===== config.mk =====
export PLATFORM = asap7
export DESIGN_NAME = panic_perf_monitor
export DESIGN_NICKNAME = d
export VERILOG_FILES = /design/src/rtl/panic_perf_pkg.sv /design/src/rtl/perf_popcount.sv /design/src/rtl/panic_perf_monitor.sv
export SDC_FILE = /design/constraint.sdc
export NUM_CORES = 2
export LEC_CHECK = 0
export ABC_AREA = 1
export BUFFER_PORTS_ARGS = -buffer_cell BUFx2_ASAP7_75t_R
export CAP_MARGIN = 15
export CORE_ASPECT_RATIO = 1.1
export CORE_MARGIN = 1
export CORE_UTILIZATION = 50
export CORNER = BC
export DETAILED_ROUTE_END_ITERATION = 8
export PLACE_DENSITY_LB_ADDON = 0.05
export SLEW_MARGIN = 20
export SYNTH_ARGS = -nofsm -noshare
export SYNTH_HDL_FRONTEND = slang
export SYNTH_SLANG_ARGS = --single-unit

===== constraint.sdc =====
# times in ps, capacitances in fF
create_clock -name clk -period 1090 [get_ports clk]
set_clock_uncertainty 10 [all_clocks]
set_input_delay 0 -clock clk [delete_from_list [all_inputs] [get_ports clk]]
set_output_delay 0 -clock clk [all_outputs]
set_load 3 [all_outputs]

===== src/rtl/panic_perf_pkg.sv =====
// Register map and read-port constants for the PANIC RX performance monitor.
package panic_perf_pkg;

    localparam int RD_WIDTH = 32;

    localparam logic [7:0] ADDR_CYCLE_LO      = 8'h00;
    localparam logic [7:0] ADDR_CYCLE_HI      = 8'h01;
    localparam logic [7:0] ADDR_IN_FRAMES     = 8'h02;
    localparam logic [7:0] ADDR_OUT_FRAMES    = 8'h03;
    localparam logic [7:0] ADDR_IN_PKTS       = 8'h04;
    localparam logic [7:0] ADDR_OUT_PKTS      = 8'h05;
    localparam logic [7:0] ADDR_WINDOW_NUM    = 8'h06;
    localparam logic [7:0] ADDR_LAST_OUT      = 8'h07;
    localparam logic [7:0] ADDR_MAX_OUT       = 8'h08;
    localparam logic [7:0] ADDR_LAST_PK_SUM   = 8'h09;
    localparam logic [7:0] ADDR_LAST_PK_CNT   = 8'h0A;
    localparam logic [7:0] ADDR_OTHER_FRAMES  = 8'h0B;

    localparam logic [7:0] BASE_LAST_IN       = 8'h10;
    localparam logic [7:0] BASE_LAST_BYTES    = 8'h20;
    localparam logic [7:0] BASE_MAX_IN        = 8'h30;

endpackage


===== src/rtl/perf_popcount.sv =====
// Combinational byte count of a tkeep vector.
module perf_popcount #(
    parameter int KEEP_WIDTH = 32,
    parameter int COUNT_WIDTH = $clog2(KEEP_WIDTH + 1)
) (
    input  logic [KEEP_WIDTH-1:0]  keep,
    output logic [COUNT_WIDTH-1:0] count
);

    always_comb begin
        count = '0;
        for (int i = 0; i < KEEP_WIDTH; i++) begin
            count = count + COUNT_WIDTH'(keep[i]);
        end
    end

endmodule


===== src/rtl/panic_perf_monitor.sv =====
// Passive ingress/egress AXI-stream monitor: lifetime totals, windowed per-class
// counts with snapshots and maxima, and a 1-cycle-latency register read port.
module panic_perf_monitor
    import panic_perf_pkg::*;
#(
    parameter int AXIS_DATA_WIDTH = 256,
    parameter int AXIS_KEEP_WIDTH = AXIS_DATA_WIDTH / 8,
    parameter int NUM_CLASS       = 5,
    parameter int CLASS_WIDTH     = 5,
    parameter int WINDOW_LOG2     = 10,
    parameter int CNT_WIDTH       = 32
) (
    input  logic                       clk,
    input  logic                       rst,
    input  logic [AXIS_KEEP_WIDTH-1:0] s_rx_axis_tkeep,
    input  logic                       s_rx_axis_tvalid,
    input  logic                       s_rx_axis_tready,
    input  logic                       s_rx_axis_tlast,
    input  logic [CLASS_WIDTH-1:0]     s_flow_class,
    input  logic [15:0]                s_pk_len,
    input  logic                       m_rx_axis_tvalid,
    input  logic                       m_rx_axis_tready,
    input  logic                       m_rx_axis_tlast,
    input  logic                       clear,
    input  logic                       rd_en,
    input  logic [7:0]                 rd_addr,
    output logic [RD_WIDTH-1:0]        rd_data,
    output logic                       rd_valid
);

    localparam int BYTE_W = $clog2(AXIS_KEEP_WIDTH + 1);
    typedef logic [CNT_WIDTH-1:0] cnt_t;

    logic              in_beat, out_beat, in_pkt, out_pkt, class_ok, boundary;
    logic [BYTE_W-1:0] beat_bytes;
    logic [63:0]       cycle_cnt;
    logic [WINDOW_LOG2-1:0] win_cnt;
    logic [RD_WIDTH-1:0]    rd_mux;

    cnt_t in_frames, out_frames, in_pkts, out_pkts, other_frames, window_num;
    cnt_t win_in [NUM_CLASS];
    cnt_t win_bytes [NUM_CLASS];
    cnt_t nxt_in [NUM_CLASS];
    cnt_t nxt_bytes [NUM_CLASS];
    cnt_t last_in [NUM_CLASS];
    cnt_t last_bytes [NUM_CLASS];
    cnt_t max_in [NUM_CLASS];
    cnt_t win_out, win_pk_sum, win_pk_cnt;
    cnt_t nxt_out, nxt_pk_sum, nxt_pk_cnt;
    cnt_t last_out, max_out, last_pk_sum, last_pk_cnt;

    // Wide enough for any increment up to 32 bits, so saturation is exact.
    function automatic cnt_t sat_add(input cnt_t a, input logic [31:0] b);
        logic [CNT_WIDTH+32:0] s;
        s = {33'd0, a} + {{(CNT_WIDTH + 1){1'b0}}, b};
        if (s > {33'd0, {CNT_WIDTH{1'b1}}}) return '1;
        return s[CNT_WIDTH-1:0];
    endfunction

    function automatic logic [RD_WIDTH-1:0] ext(input cnt_t v);
        return RD_WIDTH'(v);
    endfunction

    perf_popcount #(.KEEP_WIDTH(AXIS_KEEP_WIDTH), .COUNT_WIDTH(BYTE_W)) u_popcount (
        .keep  (s_rx_axis_tkeep),
        .count (beat_bytes)
    );

    assign in_beat  = s_rx_axis_tvalid && s_rx_axis_tready;
    assign out_beat = m_rx_axis_tvalid && m_rx_axis_tready;
    assign in_pkt   = in_beat && s_rx_axis_tlast;
    assign out_pkt  = out_beat && m_rx_axis_tlast;
    assign class_ok = {1'b0, s_flow_class} < (CLASS_WIDTH + 1)'(NUM_CLASS);
    assign boundary = &win_cnt;

    // Window values including this cycle's beat; they feed both the live
    // counters and, on a boundary, the snapshots.
    always_comb begin
        for (int c = 0; c < NUM_CLASS; c++) begin
            nxt_in[c]    = win_in[c];
            nxt_bytes[c] = win_bytes[c];
            if (in_beat && class_ok && s_flow_class == CLASS_WIDTH'(c)) begin
                nxt_in[c]    = sat_add(win_in[c], 32'd1);
                nxt_bytes[c] = sat_add(win_bytes[c], 32'(beat_bytes));
            end
        end
        nxt_out    = out_beat ? sat_add(win_out, 32'd1) : win_out;
        nxt_pk_sum = in_pkt ? sat_add(win_pk_sum, 32'(s_pk_len)) : win_pk_sum;
        nxt_pk_cnt = in_pkt ? sat_add(win_pk_cnt, 32'd1) : win_pk_cnt;
    end

    always_ff @(posedge clk) begin
        if (rst || clear) begin
            cycle_cnt    <= '0;
            win_cnt      <= '0;
            in_frames    <= '0;
            out_frames   <= '0;
            in_pkts      <= '0;
            out_pkts     <= '0;
            other_frames <= '0;
            window_num   <= '0;
            win_out      <= '0;
            win_pk_sum   <= '0;
            win_pk_cnt   <= '0;
            last_out     <= '0;
            max_out      <= '0;
            last_pk_sum  <= '0;
            last_pk_cnt  <= '0;
            for (int c = 0; c < NUM_CLASS; c++) begin
                win_in[c]     <= '0;
                win_bytes[c]  <= '0;
                last_in[c]    <= '0;
                last_bytes[c] <= '0;
                max_in[c]     <= '0;
            end
        end else begin
            cycle_cnt <= cycle_cnt + 64'd1;
            win_cnt   <= win_cnt + 1'b1;
            if (in_beat)             in_frames    <= sat_add(in_frames, 32'd1);
            if (out_beat)            out_frames   <= sat_add(out_frames, 32'd1);
            if (in_pkt)              in_pkts      <= sat_add(in_pkts, 32'd1);
            if (out_pkt)             out_pkts     <= sat_add(out_pkts, 32'd1);
            if (in_beat && !class_ok) other_frames <= sat_add(other_frames, 32'd1);
            if (boundary) begin
                for (int c = 0; c < NUM_CLASS; c++) begin
                    last_in[c]    <= nxt_in[c];
                    last_bytes[c] <= nxt_bytes[c];
                    if (nxt_in[c] > max_in[c]) max_in[c] <= nxt_in[c];
                    win_in[c]     <= '0;
                    win_bytes[c]  <= '0;
                end
                last_out    <= nxt_out;
                if (nxt_out > max_out) max_out <= nxt_out;
                last_pk_sum <= nxt_pk_sum;
                last_pk_cnt <= nxt_pk_cnt;
                win_out     <= '0;
                win_pk_sum  <= '0;
                win_pk_cnt  <= '0;
                window_num  <= sat_add(window_num, 32'd1);
            end else begin
                for (int c = 0; c < NUM_CLASS; c++) begin
                    win_in[c]    <= nxt_in[c];
                    win_bytes[c] <= nxt_bytes[c];
                end
                win_out    <= nxt_out;
                win_pk_sum <= nxt_pk_sum;
                win_pk_cnt <= nxt_pk_cnt;
            end
        end
    end

    always_comb begin
        rd_mux = '0;
        case (rd_addr)
            ADDR_CYCLE_LO:     rd_mux = cycle_cnt[31:0];
            ADDR_CYCLE_HI:     rd_mux = cycle_cnt[63:32];
            ADDR_IN_FRAMES:    rd_mux = ext(in_frames);
            ADDR_OUT_FRAMES:   rd_mux = ext(out_frames);
            ADDR_IN_PKTS:      rd_mux = ext(in_pkts);
            ADDR_OUT_PKTS:     rd_mux = ext(out_pkts);
            ADDR_WINDOW_NUM:   rd_mux = ext(window_num);
            ADDR_LAST_OUT:     rd_mux = ext(last_out);
            ADDR_MAX_OUT:      rd_mux = ext(max_out);
            ADDR_LAST_PK_SUM:  rd_mux = ext(last_pk_sum);
            ADDR_LAST_PK_CNT:  rd_mux = ext(last_pk_cnt);
            ADDR_OTHER_FRAMES: rd_mux = ext(other_frames);
            default:           rd_mux = '0;
        endcase
        for (int c = 0; c < NUM_CLASS; c++) begin
            if (rd_addr == BASE_LAST_IN + 8'(c))    rd_mux = ext(last_in[c]);
            if (rd_addr == BASE_LAST_BYTES + 8'(c)) rd_mux = ext(last_bytes[c]);
            if (rd_addr == BASE_MAX_IN + 8'(c))     rd_mux = ext(max_in[c]);
        end
    end

    // Software clear leaves the read port alone so a read issued with it
    // still returns the pre-clear value.
    always_ff @(posedge clk) begin
        if (rst) begin
            rd_data  <= '0;
            rd_valid <= 1'b0;
        end else begin
            rd_valid <= rd_en;
            if (rd_en) rd_data <= rd_mux;
        end
    end

endmodule

===== asap7_excerpts/config.mk =====
# Excerpt of asap7/config.mk
# The design's config.mk overrides what is set with ?=.
export DONT_USE_CELLS          = *x1p*_ASAP7* *xp*_ASAP7*
export DONT_USE_CELLS          += SDF* ICG*
export PLACE_DENSITY ?= 0.60
export MIN_ROUTING_LAYER       ?= M2
export MIN_CLK_ROUTING_LAYER   ?= M4
export MAX_ROUTING_LAYER       ?= M7

===== asap7_excerpts/tech.lef =====
# Excerpt of asap7/lef/asap7_tech_1x_201209.lef
LAYER M2
  TYPE ROUTING ;
  DIRECTION HORIZONTAL ;
  WIDTH 0.018 ;
  PITCH 0.045 0.036 ;
END M2
LAYER M3
  TYPE ROUTING ;
  DIRECTION VERTICAL ;
  PITCH 0.036 ;
  WIDTH 0.018 ;
END M3
LAYER M4
  TYPE ROUTING ;
  DIRECTION HORIZONTAL ;
  PITCH 0.048 ;
  WIDTH 0.024 ;
END M4
LAYER M5
  TYPE ROUTING ;
  DIRECTION VERTICAL ;
  PITCH 0.048 ;
  WIDTH 0.024 ;
END M5
LAYER M6
  TYPE ROUTING ;
  DIRECTION HORIZONTAL ;
  PITCH 0.064 ;
  WIDTH 0.032 ;
END M6
LAYER M7
  TYPE ROUTING ;
  DIRECTION VERTICAL ;
  PITCH 0.064 ;
  WIDTH 0.032 ;
  TYPE ROUTING ;
  DIRECTION VERTICAL ;
END M7
# Excerpt of asap7/lef/asap7sc7p5t_28_R_1x_220121a.lef
SITE asap7sc7p5t
  CLASS CORE ;
  SIZE 0.054 BY 0.270 ;
END asap7sc7p5t

===== asap7_excerpts/setRC.tcl =====
# Excerpt of asap7/setRC.tcl
# Resistance in kohm and capacitance in fF, per um of wire. Final timing uses extracted values instead.
set_layer_rc -layer M2 -resistance 4.62311E-02 -capacitance 1.84542E-01
set_layer_rc -layer M3 -resistance 3.63251E-02 -capacitance 1.53955E-01
set_layer_rc -layer M4 -resistance 2.03083E-02 -capacitance 1.89434E-01
set_layer_rc -layer M5 -resistance 1.93005E-02 -capacitance 1.71593E-01
set_layer_rc -layer M6 -resistance 1.18619E-02 -capacitance 1.76146E-01
set_layer_rc -layer M7 -resistance 1.25311E-02 -capacitance 1.47030E-01
set_wire_rc -signal -resistance 3.23151E-02 -capacitance 1.73323E-01
set_wire_rc -clock -resistance 5.13971E-02 -capacitance 1.44549E-01

===== asap7_excerpts/cells.lib =====
/* Excerpt of the cell library that the flow read, with its values unchanged. Cells: for some kinds
   of gate, the type with the most instances after synthesis. Some cells of the worst setup path
   after synthesis are included. Some of that path's arcs have their delay table, in full. Of an
   arc's conditions, only those that set its delay on the path are kept. Further tables are
   examples, with their first few index points only. All files have the units and conditions of the
   first. Everything else is left out. */
/* asap7/lib/NLDM/asap7sc7p5t_AO_RVT_FF_nldm_211120.lib.gz */
library (asap7sc7p5t_AO_RVT_FF_nldm_211120) {
  delay_model : table_lookup;
  capacitive_load_unit (1,ff);
  leakage_power_unit : "1pW";
  time_unit : "1ps";
  voltage_unit : "1V";
  nom_temperature : 0;
  nom_voltage : 0.77;
  operating_conditions (PVT_0P77V_0C) {
    process : 1;
    temperature : 0;
    voltage : 0.77;
  }
  lu_table_template (delay_template_7x7_x1) {
    variable_1 : input_net_transition;
    variable_2 : total_output_net_capacitance;
  }
  cell (AO21x1_ASAP7_75t_R) {
    area : 0.08748;
    pin (Y) {
      direction : output;
      function : "(A1 * A2) + (B)";
      timing () {
        related_pin : "B";
        timing_sense : positive_unate;
        timing_type : combinational;
        when : "(!A1 * A2)";
        cell_rise (delay_template_7x7_x1) {
          index_1 ("5, 10, 20, 40, 80, 160, 320");
          index_2 ("0.72, 1.44, 2.88, 5.76, 11.52, 23.04, 46.08");
          values ( \
            "10.343, 12.4777, 16.3956, 24.0208, 39.1377, 69.298, 129.574", \
            "11.8318, 13.9384, 17.8686, 25.4949, 40.6422, 70.8095, 131.094", \
            "13.9533, 16.1035, 20.0729, 27.7224, 42.8609, 73.0289, 133.312", \
            "16.7949, 18.9545, 22.9151, 30.5959, 45.7958, 75.9679, 136.258", \
            "20.3276, 22.5761, 26.5879, 34.2678, 49.4493, 79.7124, 140.036", \
            "24.4726, 26.9243, 31.0385, 38.7229, 53.9251, 84.197, 144.622", \
            "28.6874, 31.5124, 35.9731, 43.7917, 58.9716, 89.3005, 149.705" \
          );
        }
      }
    }
    pin (A1) {
      direction : input;
      capacitance : 0.620008;
    }
    pin (A2) {
      direction : input;
      capacitance : 0.634173;
    }
    pin (B) {
      direction : input;
      capacitance : 0.634463;
    }
  }
}
/* asap7/lib/NLDM/asap7sc7p5t_INVBUF_RVT_FF_nldm_220122.lib.gz */
library (asap7sc7p5t_INVBUF_RVT_FF_nldm_211120) {
  cell (INVx1_ASAP7_75t_R) {
    area : 0.04374;
    leakage_power () {
      value : 32.6162;
    }
    pin (Y) {
      direction : output;
      function : "!A";
    }
    pin (A) {
      direction : input;
      capacitance : 0.683716;
    }
  }
}
/* asap7/lib/NLDM/asap7sc7p5t_SIMPLE_RVT_FF_nldm_211120.lib.gz */
library (asap7sc7p5t_SIMPLE_RVT_FF_nldm_250407) {
  lu_table_template (delay_template_7x7) {
    variable_1 : input_net_transition;
    variable_2 : total_output_net_capacitance;
  }
  cell (AND2x2_ASAP7_75t_R) {
    area : 0.08748;
    cell_leakage_power : 91.3895;
    leakage_power () {
      value : 91.3895;
    }
    pin (Y) {
      direction : output;
      function : "(A * B)";
    }
    pin (A) {
      direction : input;
      capacitance : 0.565527;
    }
    pin (B) {
      direction : input;
      capacitance : 0.577011;
    }
  }
  cell (AND3x1_ASAP7_75t_R) {
    area : 0.08748;
    pin (Y) {
      direction : output;
      function : "(A * B * C)";
      timing () {
        related_pin : "A";
        timing_sense : positive_unate;
        timing_type : combinational;
        cell_rise (delay_template_7x7) {
          index_1 ("5, 10, 20, 40, 80, 160, 320");
          index_2 ("0.72, 1.44, 2.88, 5.76, 11.52, 23.04, 46.08");
          values ( \
            "16.0344, 18.6404, 23.0903, 31.0843, 46.3355, 76.5464, 136.823", \
            "17.3127, 19.9042, 24.3472, 32.3537, 47.6155, 77.8285, 138.107", \
            "19.8466, 22.4517, 26.9087, 34.9106, 50.1874, 80.3965, 140.697", \
            "23.2598, 25.891, 30.4629, 38.6268, 53.9673, 84.1819, 144.492", \
            "28.0943, 30.7526, 35.2763, 43.4149, 58.9087, 89.3045, 149.595", \
            "34.8629, 37.6854, 42.2992, 50.426, 65.7889, 96.2693, 156.899", \
            "44.3464, 47.5245, 52.4611, 60.7998, 76.2058, 106.644, 167.15" \
          );
        }
      }
    }
    pin (A) {
      direction : input;
      capacitance : 0.653322;
    }
    pin (B) {
      direction : input;
      capacitance : 0.612447;
    }
    pin (C) {
      direction : input;
      capacitance : 0.645417;
    }
  }
  cell (FAx1_ASAP7_75t_R) {
    area : 0.20412;
    pin (CON) {
      direction : output;
      function : "(!A * !B) + (!A * !CI) + (!B * !CI)";
      timing () {
        related_pin : "CI";
        timing_sense : negative_unate;
        timing_type : combinational;
        when : "(!A * B)";
        cell_rise (delay_template_7x7) {
          index_1 ("5, 10, 20, 40, 80, 160, 320");
          index_2 ("0.72, 1.44, 2.88, 5.76, 11.52, 23.04, 46.08");
          values ( \
            "13.4748, 17.357, 24.9282, 39.8634, 69.5852, 128.93, 247.564", \
            "14.9002, 18.8075, 26.4331, 41.4159, 71.1427, 130.533, 249.192", \
            "17.9819, 21.8717, 29.5052, 44.5427, 74.3594, 133.754, 252.422", \
            "23.0376, 27.7676, 35.8551, 50.8996, 80.7694, 140.195, 258.893", \
            "29.8491, 36.0523, 46.5197, 63.7903, 93.7402, 153.196, 271.911", \
            "39.5308, 47.439, 60.9668, 83.2717, 119.301, 179.353, 298.026", \
            "53.6574, 63.7387, 81.1901, 110.409, 157.159, 230.078, 350.627" \
          );
        }
      }
    }
    pin (SN) {
      direction : output;
      function : "(A * B * !CI) + (A * !B * CI) + (!A * B * CI) + (!A * !B * !CI)";
    }
    pin (A) {
      direction : input;
      capacitance : 2.04328;
    }
    pin (B) {
      direction : input;
      capacitance : 2.24198;
    }
    pin (CI) {
      direction : input;
      capacitance : 1.65129;
    }
  }
  cell (NAND2x1_ASAP7_75t_R) {
    area : 0.08748;
    cell_leakage_power : 73.0228;
    leakage_power () {
      value : 73.0228;
    }
    pin (Y) {
      direction : output;
      function : "(!A) + (!B)";
    }
    pin (A) {
      direction : input;
      capacitance : 1.07898;
    }
    pin (B) {
      direction : input;
      capacitance : 1.08055;
    }
  }
  cell (NOR2x1_ASAP7_75t_R) {
    area : 0.08748;
    cell_leakage_power : 45.8729;
    leakage_power () {
      value : 45.8729;
    }
    pin (Y) {
      direction : output;
      function : "(!A * !B)";
    }
    pin (A) {
      direction : input;
      capacitance : 1.08944;
    }
    pin (B) {
      direction : input;
      capacitance : 1.10419;
    }
  }
}
/* asap7/lib/NLDM/asap7sc7p5t_SEQ_RVT_FF_nldm_220123.lib */
library (asap7sc7p5t_SEQ_RVT_FF_nldm_220123) {
  power_lut_template (passive_power_template_7x1) {
    variable_1 : input_transition_time;
  }
  cell (DFFHQNx1_ASAP7_75t_R) {
    area : 0.2916;
    leakage_power () {
      value : 150.698;
    }
    pin (QN) {
      direction : output;
      function : "IQN";
    }
    pin (CLK) {
      direction : input;
      capacitance : 0.52201;
      internal_power () {
        when : "(!D * !QN)";
        fall_power (passive_power_template_7x1) {
          index_1 ("5, 10, 20");
          values ( \
            "0.729938, 0.724046, 0.718802" \
          );
        }
      }
    }
    pin (D) {
      direction : input;
      capacitance : 0.62135;
    }
    ff (IQN,IQNN) {
      clocked_on : "CLK";
      next_state : "!D";
    }
  }
}

-- Word level (Yosys, flattened, before mapping)
Memory sizes are Yosys's and may differ from the RTL's.
Cells that the tools add are included.
- register bits after elaboration: 523
- memories: 5
- RAM bits: 800
- output and inout port bits: 33
- memories (memory ; depth ; width ; rd ports ; clocked after memory_dff ; wr ports ; line ; source):
    last_bytes ; 5 ; 32 ; 5 ; 0 ; 5 ; panic_perf_monitor.sv:46 ; cnt_t last_bytes [NUM_CLASS];
    last_in ; 5 ; 32 ; 5 ; 0 ; 5 ; panic_perf_monitor.sv:45 ; cnt_t last_in [NUM_CLASS];
    max_in ; 5 ; 32 ; 5 ; 0 ; 5 ; panic_perf_monitor.sv:47 ; cnt_t max_in [NUM_CLASS];
    win_bytes ; 5 ; 32 ; 5 ; 0 ; 5 ; panic_perf_monitor.sv:42 ; cnt_t win_bytes [NUM_CLASS];
    win_in ; 5 ; 32 ; 5 ; 0 ; 5 ; panic_perf_monitor.sv:41 ; cnt_t win_in [NUM_CLASS];
- $add $sub $neg: 52
- muxes and demuxes: 171
- reductions and logical operators: 18
- bitwise gates (word level): 35
- equal/unequal tests: 30
- $lt $le $gt $ge: 26
- operators with widths (operator ; count):
    32-bit two-way mux ; 101
    33-bit by 32-bit greater-than comparator with 1-bit output (second input constant) ; 19
    32-bit by 1-bit adder with 33-bit output (second input constant) ; 13
    32-bit case mux with 12 select lines ; 1
    32-bit greater-than comparator ; 6
    6-bit by 1-bit adder with 6-bit output ; 30
    32-bit by 6-bit adder with 33-bit output ; 5
    8-bit by 6-bit == test with 1-bit output (second input constant) ; 10
    1-bit two-way mux ; 69
    64-bit by 1-bit adder with 64-bit output (second input constant) ; 1
    8-bit by 5-bit == test with 1-bit output (second input constant) ; 5
    1-bit bitwise OR ; 35
    32-bit by 16-bit adder with 33-bit output ; 1
    8-bit by 3-bit == test with 1-bit output (second input constant) ; 4
    8-bit by 4-bit == test with 1-bit output (second input constant) ; 4
    8-bit by 2-bit == test with 1-bit output (second input constant) ; 2
    1-bit logical AND ; 11
    11-bit AND reduction ; 1
    10-bit by 1-bit adder with 10-bit output (second input constant) ; 1
    5-bit by 2-bit == test with 1-bit output (second input constant) ; 2
    10-bit AND reduction ; 1
    8-bit by 1-bit == test with 1-bit output (second input constant) ; 1
    8-bit zero test ; 1
    5-bit by 1-bit == test with 1-bit output (second input constant) ; 1
    other kinds (7) ; 7

-- Depth between registers and ports, before layout
- depth in word-level cells: 38
- depth in mapped cells: 33

-- Modules after synthesis
A second synthesis with hierarchy kept.
- cell total of the unflattened synthesis: 9989
- area, all modules: 1200.342 um2
- by module, submodules not included (module ; seq. area each (um2) ; area each (um2) ; times used ; cells each):
    panic_perf_monitor ; 385.787 ; 1188.839 ; 1 ; 9878
    perf_popcount ; 0.000 ; 11.504 ; 1 ; 111

-- Worst setup path before layout
Ideal clock, no wire load.
- path type: input to register
- from: in s_rx_axis_tkeep[1]
- to: mem last_bytes[0][44] (netlist name)
- slack: 246.0 ps
- stages: 28
- arrival: 818.9 ps
- cell sequence: XNOR2x2 -> FAx1 -> INVx1 -> FAx1 -> INVx1 -> FAx1 -> INVx1 -> FAx1 -> INVx1 -> FAx1 -> INVx1 -> FAx1 -> INVx1 -> FAx1 -> FAx1 -> FAx1 -> FAx1 -> FAx1 -> INVx1 -> OR3x1 -> NAND2x1 -> AND3x1 -> BUFx2 -> AND3x1 -> AND2x2 -> BUFx2 -> OA21x2 -> AO21x1
- RTL lines (what ; line ; source):
    from (decl) ; panic_perf_monitor.sv:15 ; input logic [AXIS_KEEP_WIDTH-1:0] s_rx_axis_tkeep,
    to (decl) ; panic_perf_monitor.sv:46 ;

-- Cells and area after synthesis, for the excerpt's cell types
- cells by type (cell type ; count ; area of all instances (um2)):
    INVx1 ; 1527 ; 66.791
    DFFHQNx1 ; 1323 ; 385.787
    NOR2x1 ; 1054 ; 92.204
    NAND2x1 ; 1028 ; 89.929
    AND2x2 ; 612 ; 53.538
    AO21x1 ; 364 ; 31.843
    AND3x1 ; 362 ; 31.668
    FAx1 ; 43 ; 8.777
    other types (38) ; 3570 ; 435.986
    total ; 9883 ; 1196.522

-- Worst setup path after synthesis, arc by arc
Ideal clock, no wire load.
- path type: input to register
- arrival at the input port: 0.0 ps
- arc by arc (cell type ; timing arc ; edges ; input slew (ps) ; fanout ; load capacitance (fF) ; cell delay (ps) ; arrival at the output (ps)):
    XNOR2x2 ; B->Y ; rise->fall ; 0.0 ; 1 ; 1.65 ; 23.7 ; 23.7
    FAx1 ; CI->CON ; fall->rise ; 9.1 ; 1 ; 1.08 ; 16.6 ; 40.4
    FAx1 ; CON->SN ; rise->fall ; 28.8 ; 1 ; 0.68 ; 12.1 ; 52.4
    INVx1 ; A->Y ; fall->rise ; 20.3 ; 1 ; 1.65 ; 12.3 ; 64.7
    FAx1 ; CI->SN ; rise->rise ; 15.1 ; 1 ; 0.68 ; 27.6 ; 92.2
    INVx1 ; A->Y ; rise->fall ; 24.9 ; 1 ; 2.24 ; 13.4 ; 105.6
    FAx1 ; B->CON ; fall->rise ; 16.6 ; 1 ; 2.24 ; 26.4 ; 132.0
    FAx1 ; CON->SN ; rise->fall ; 45.2 ; 1 ; 0.68 ; 14.1 ; 146.1
    INVx1 ; A->Y ; fall->rise ; 25.5 ; 1 ; 1.65 ; 13.3 ; 159.4
    FAx1 ; CI->CON ; rise->fall ; 16.3 ; 1 ; 2.24 ; 20.7 ; 180.1
    FAx1 ; CON->SN ; fall->rise ; 31.5 ; 1 ; 0.68 ; 14.8 ; 194.9
    INVx1 ; A->Y ; rise->fall ; 25.0 ; 1 ; 2.24 ; 13.4 ; 208.4
    [9 not listed] ; -- ; -- ; -- ; -- ; -- ; -- ; --
    FAx1 ; CI->CON ; rise->fall ; 63.1 ; 2 ; 2.34 ; 32.2 ; 586.2
    FAx1 ; CI->CON ; fall->rise ; 63.7 ; 1 ; 0.68 ; 26.8 ; 613.0
    INVx1 ; A->Y ; rise->fall ; 37.5 ; 2 ; 1.69 ; 13.6 ; 626.6
    OR3x1 ; B->Y ; fall->fall ; 16.8 ; 1 ; 1.08 ; 23.0 ; 649.7
    NAND2x1 ; B->Y ; fall->rise ; 10.4 ; 9 ; 6.12 ; 22.7 ; 672.4
    AND3x1 ; A->Y ; rise->rise ; 41.4 ; 1 ; 0.58 ; 22.9 ; 695.3
    BUFx2 ; A->Y ; rise->rise ; 9.0 ; 8 ; 6.39 ; 21.3 ; 716.7
    AND3x1 ; A->Y ; rise->rise ; 21.8 ; 4 ; 2.92 ; 27.4 ; 744.0
    AND2x2 ; A->Y ; rise->rise ; 21.8 ; 2 ; 1.26 ; 17.3 ; 761.3
    BUFx2 ; A->Y ; rise->rise ; 8.4 ; 10 ; 9.85 ; 25.8 ; 787.1
    OA21x2 ; A1->Y ; rise->rise ; 31.9 ; 1 ; 0.63 ; 21.1 ; 808.2
    AO21x1 ; B->Y ; rise->rise ; 6.9 ; 1 ; 0.62 ; 10.6 ; 818.9
- arrival: 818.9 ps
- data required time: 1064.8 ps
- slack: 246.0 ps

==> impl_metrics.env <==
export IMPL_rows=189
export IMPL_fin_crit_sh_pct=72.7
export IMPL_critPathRequiredTime_ps=1145
export IMPL_synth_top_flop_cell="DFFHQNx1"
export IMPL_drv_cap=0
export IMPL_crit_path_max_incr_delay_ps=75
export IMPL_clock_sink_count=1323
export IMPL_avgSynthCellArea_um2=0.121
export IMPL_grt_busiest_layer="M3"
export IMPL_place_gp_congestion=0.643
export IMPL_slew_headroom_pct=12.2
export IMPL_cp_start_kind="primary input"
export IMPL_synth_top_area_share_pct=32.2
export IMPL_p_leak_nw=837
export IMPL_die_area_um2=2590
export IMPL_gr_usage_m4_pct=2.90
export IMPL_postSynth_asyncResetShare_pct=0
export IMPL_ys_seq_elements=1323
export IMPL_drive_gt1_share_pct=20.7
export IMPL_worstSetupPathType="primary input to flop"
export IMPL_grt_total_usage_pct=15.5
export IMPL_areaGrowthSynthToFinish_pct=4.29
export IMPL_synthesis_nets=9997
export IMPL_final_setup_tns_ps=0
export IMPL_critPathSlowestCell="FAx1"
export IMPL_p_per_area_nw_per_um2=3510
export IMPL_num_vias=85400
export IMPL_core_um2=2380
export IMPL_die_w_um=48.6
export IMPL_rsz0062_at_grt="no"
export IMPL_grt_pass1_vias=75000
export IMPL_final_hold_violation_count=0
export IMPL_grtUsagem2_pct=33.0
export IMPL_crit_cells=27
export IMPL_grt_overflow_total=0
export IMPL_yosysWarnings=1
export IMPL_htree_levels=3
export IMPL_critPathBufInv=9
export IMPL_vias_per_cell=8.21
export IMPL_cts_tree="built"
export IMPL_synth_area_leader_cell="DFFHQNx1"
export IMPL_diodes=0
export IMPL_outcome="finished clean"
export IMPL_cp_arrival_ps=847
export IMPL_grt_max_degree=124
export IMPL_drc_errors=0
export IMPL_clock_latency_ps=86
export IMPL_routedWlPerCell_um=3.32
export IMPL_dp_hpwl_um=26700
export IMPL_clkSlewWorstSetupHoldPaths_ps=18
export IMPL_yosysUniqueCellTypes=46
export IMPL_clock_path_buffers=3
export IMPL_drv_slew=0
export IMPL_holdPathStages=9
export IMPL_ant_nets=0
export IMPL_die_y_um=53.3
export IMPL_setup_viol=0
export IMPL_detail_route_wirelength_um=34600
export IMPL_hp_class="primary input to flop"
export IMPL_postCtsSetupRepairBufs=0
export IMPL_grt_pass1_wl_um=48600
export IMPL_dr_pass1_iters=6
export IMPL_critPathMaxFanout=18
export IMPL_numCtsBuffers=73
export IMPL_max_vdd_ir_drop_v=0.00269
export IMPL_tightestPinTransition_ps=281
export IMPL_io_buffers=103
export IMPL_cts_resized=0
export IMPL_root_buffer="BUFx16f"
export IMPL_cpMostUsedCell="FAx1"
export IMPL_cpLargestDelayFamily="adder cells"
export IMPL_reg2reg_depth=17
export IMPL_ios=104
export IMPL_initial_core_util_pct=50.3
export IMPL_cp_end_kind="flop"
export IMPL_clock_fmax_mhz=1260
export IMPL_first_iter_violations=1661
export IMPL_period_minus_slack_ps=792
export IMPL_syn_cell_area_um2=1200
export IMPL_ys_seq_area_share_pct=32.2
export IMPL_synth_area_leaders="DFFHQNx1 (32%), NOR2x1 (7.7%), NAND2x1 (7.5%)"
export IMPL_final_nets=9989
export IMPL_fin_hold_ws_ps=13.1
export IMPL_m3_usage_pct=34.9
export IMPL_netlist_instances=9883
cells in the mapped netlist, drive strengths merged (16+ instances only):
cell type / count
AND2: 616
AND3: 362
AND4: 96
AND5: 97
AO21: 364
AO22: 237
AO221: 76
AO32: 22
AOI21: 466
AOI22: 89
BUF: 426
DFFHQN: 1323
FA: 43
INV: 1546
MAJ: 47
NAND2: 1051
NAND3: 149
NOR2: 1069
NOR3: 71
OA21: 333
OA211: 16
OAI21: 590
OAI22: 165
OR2: 68
OR4: 56
OR5: 46
XNOR2: 32
XOR2: 380
timing repair:
action | CTS | global route
hold buffers | 174 | 0
setup endpoints to repair | 0 | 0
endpoints found under the hold margin | 233 | 0
state kept, by name, indices dropped and copies added, names as in the netlist, 10 cells and up:
register	flops
last_in	160
in_pkts	32
rd_data	32
max_in	160
win_pk_cnt	32
max_out	32
last_pk_sum	32
out_pkts	32
last_out	32
out_frames	32
win_pk_sum	32
in_frames	32
win_bytes	160
other_frames	32
win_cnt	10
cycle_cnt	64
win_out	32
last_pk_cnt	32
last_bytes	160
win_in	160
window_num	32
metal layers:
layer / vias up / part of all wire, % / routed length (µm)
M2: 48600 / 36 / 12300
M1: 32100 / - / -
M3: 4207 / 53 / 18300
M7: - / 0.041 / 14
M4: 439 / 7.6 / 2630
M6: 6 / 0.032 / 11
M5: 14 / 3.5 / 1220
through the flow:
stage | setup WS (ps) | instances | util [%] | power (mW) | instance area [µm²]
final | 298 | 10400 | 52.5 | 4.38 | 1250
after detailed placement | 196 | 10100 | 50.1 | 2.57 | 1190
after floorplan | 246 | 9883 | - | 2.45 | 1200
after CTS | 310 | 10400 | 52.4 | 4.38 | 1250
after global routing | 263 | 10400 | 52.5 | 4.46 | 1250
after global placement | 113 | 10100 | 50.0 | 2.53 | 1190
area by class of cell:
class	count	area, µm²
multi-input cells	6588	709
inverters	1546	68.1
repair buffers	343	28.0
clock inverters	28	3.16
fillers	12700	1130
well taps	473	13.8
flip-flops and latches	1323	386
clock buffers	107	40.2
worst register-to-register path: stages (launching register included):
cell,delay [ps]
DFFHQNx1,44
NOR2x1,15
AND3x1,28
AND3x1,25
AND2x2,16
INVx1,11
NOR2x1,9
INVx1,12
NOR2x1,36
AND3x4,37
INVx3,26
BUFx3,85
AOI21x1,42
OAI21x1,57
NAND3x1,58
NOR2x2,88
BUFx6f,60
OAI21x1,54
worst paths after layout:
check	start	to	slack [ps]
hold / removal	m_rx_axis_tlast	out_pkts[13]	13
setup / recovery	s_rx_axis_tkeep[1]	last_bytes[0][133]	298
hold reg to reg	last_pk_sum[23]	last_pk_sum[23]	25
setup reg to reg	win_cnt[0]	max_in[0][13]	360
kinds of logic after synthesis:
family | synth area share (%)
simple gates | 29.1
fa+ha+maj | 1.25
buf+inv | 8.55
flops | 32.2
compound gates | 23.3
xor+xnor | 5.52
placed cells by master, fill, tap and decap left out, types with 46 or more instances in the layout:
cell type  Yosys  layout
INVx1       1527    1524
DFFHQNx1    1323    1323
NOR2x1      1054    1051
NAND2x1     1028    1028
AND2x2       612     612
OAI21x1      590     590
AOI21x1      466     466
XOR2x2       380     380
AO21x1       364     364
AND3x1       362     361
OA21x2       333     333
BUFx2        371     280
AO22x1       237     237
OAI22x1      165     165
NAND3x1      145     145
AND5x1        97      97
AND4x1        96      96
AOI22x1       89      89
AO221x1       76      76
BUFx24         0      76
NOR3x1        70      70
OR2x2         68      68
OR4x1         56      56
BUFx3         29      49
MAJx2         47      47
OR5x1         46      46
report_power, final:
group	leakage, nW	internal, mW	switching [mW]
Clock	43.6	1.12	0.732
Sequential	218	1.83	0.00339
Combinational	575	0.271	0.421
Note: power is estimated with default switching activity, not from simulation.
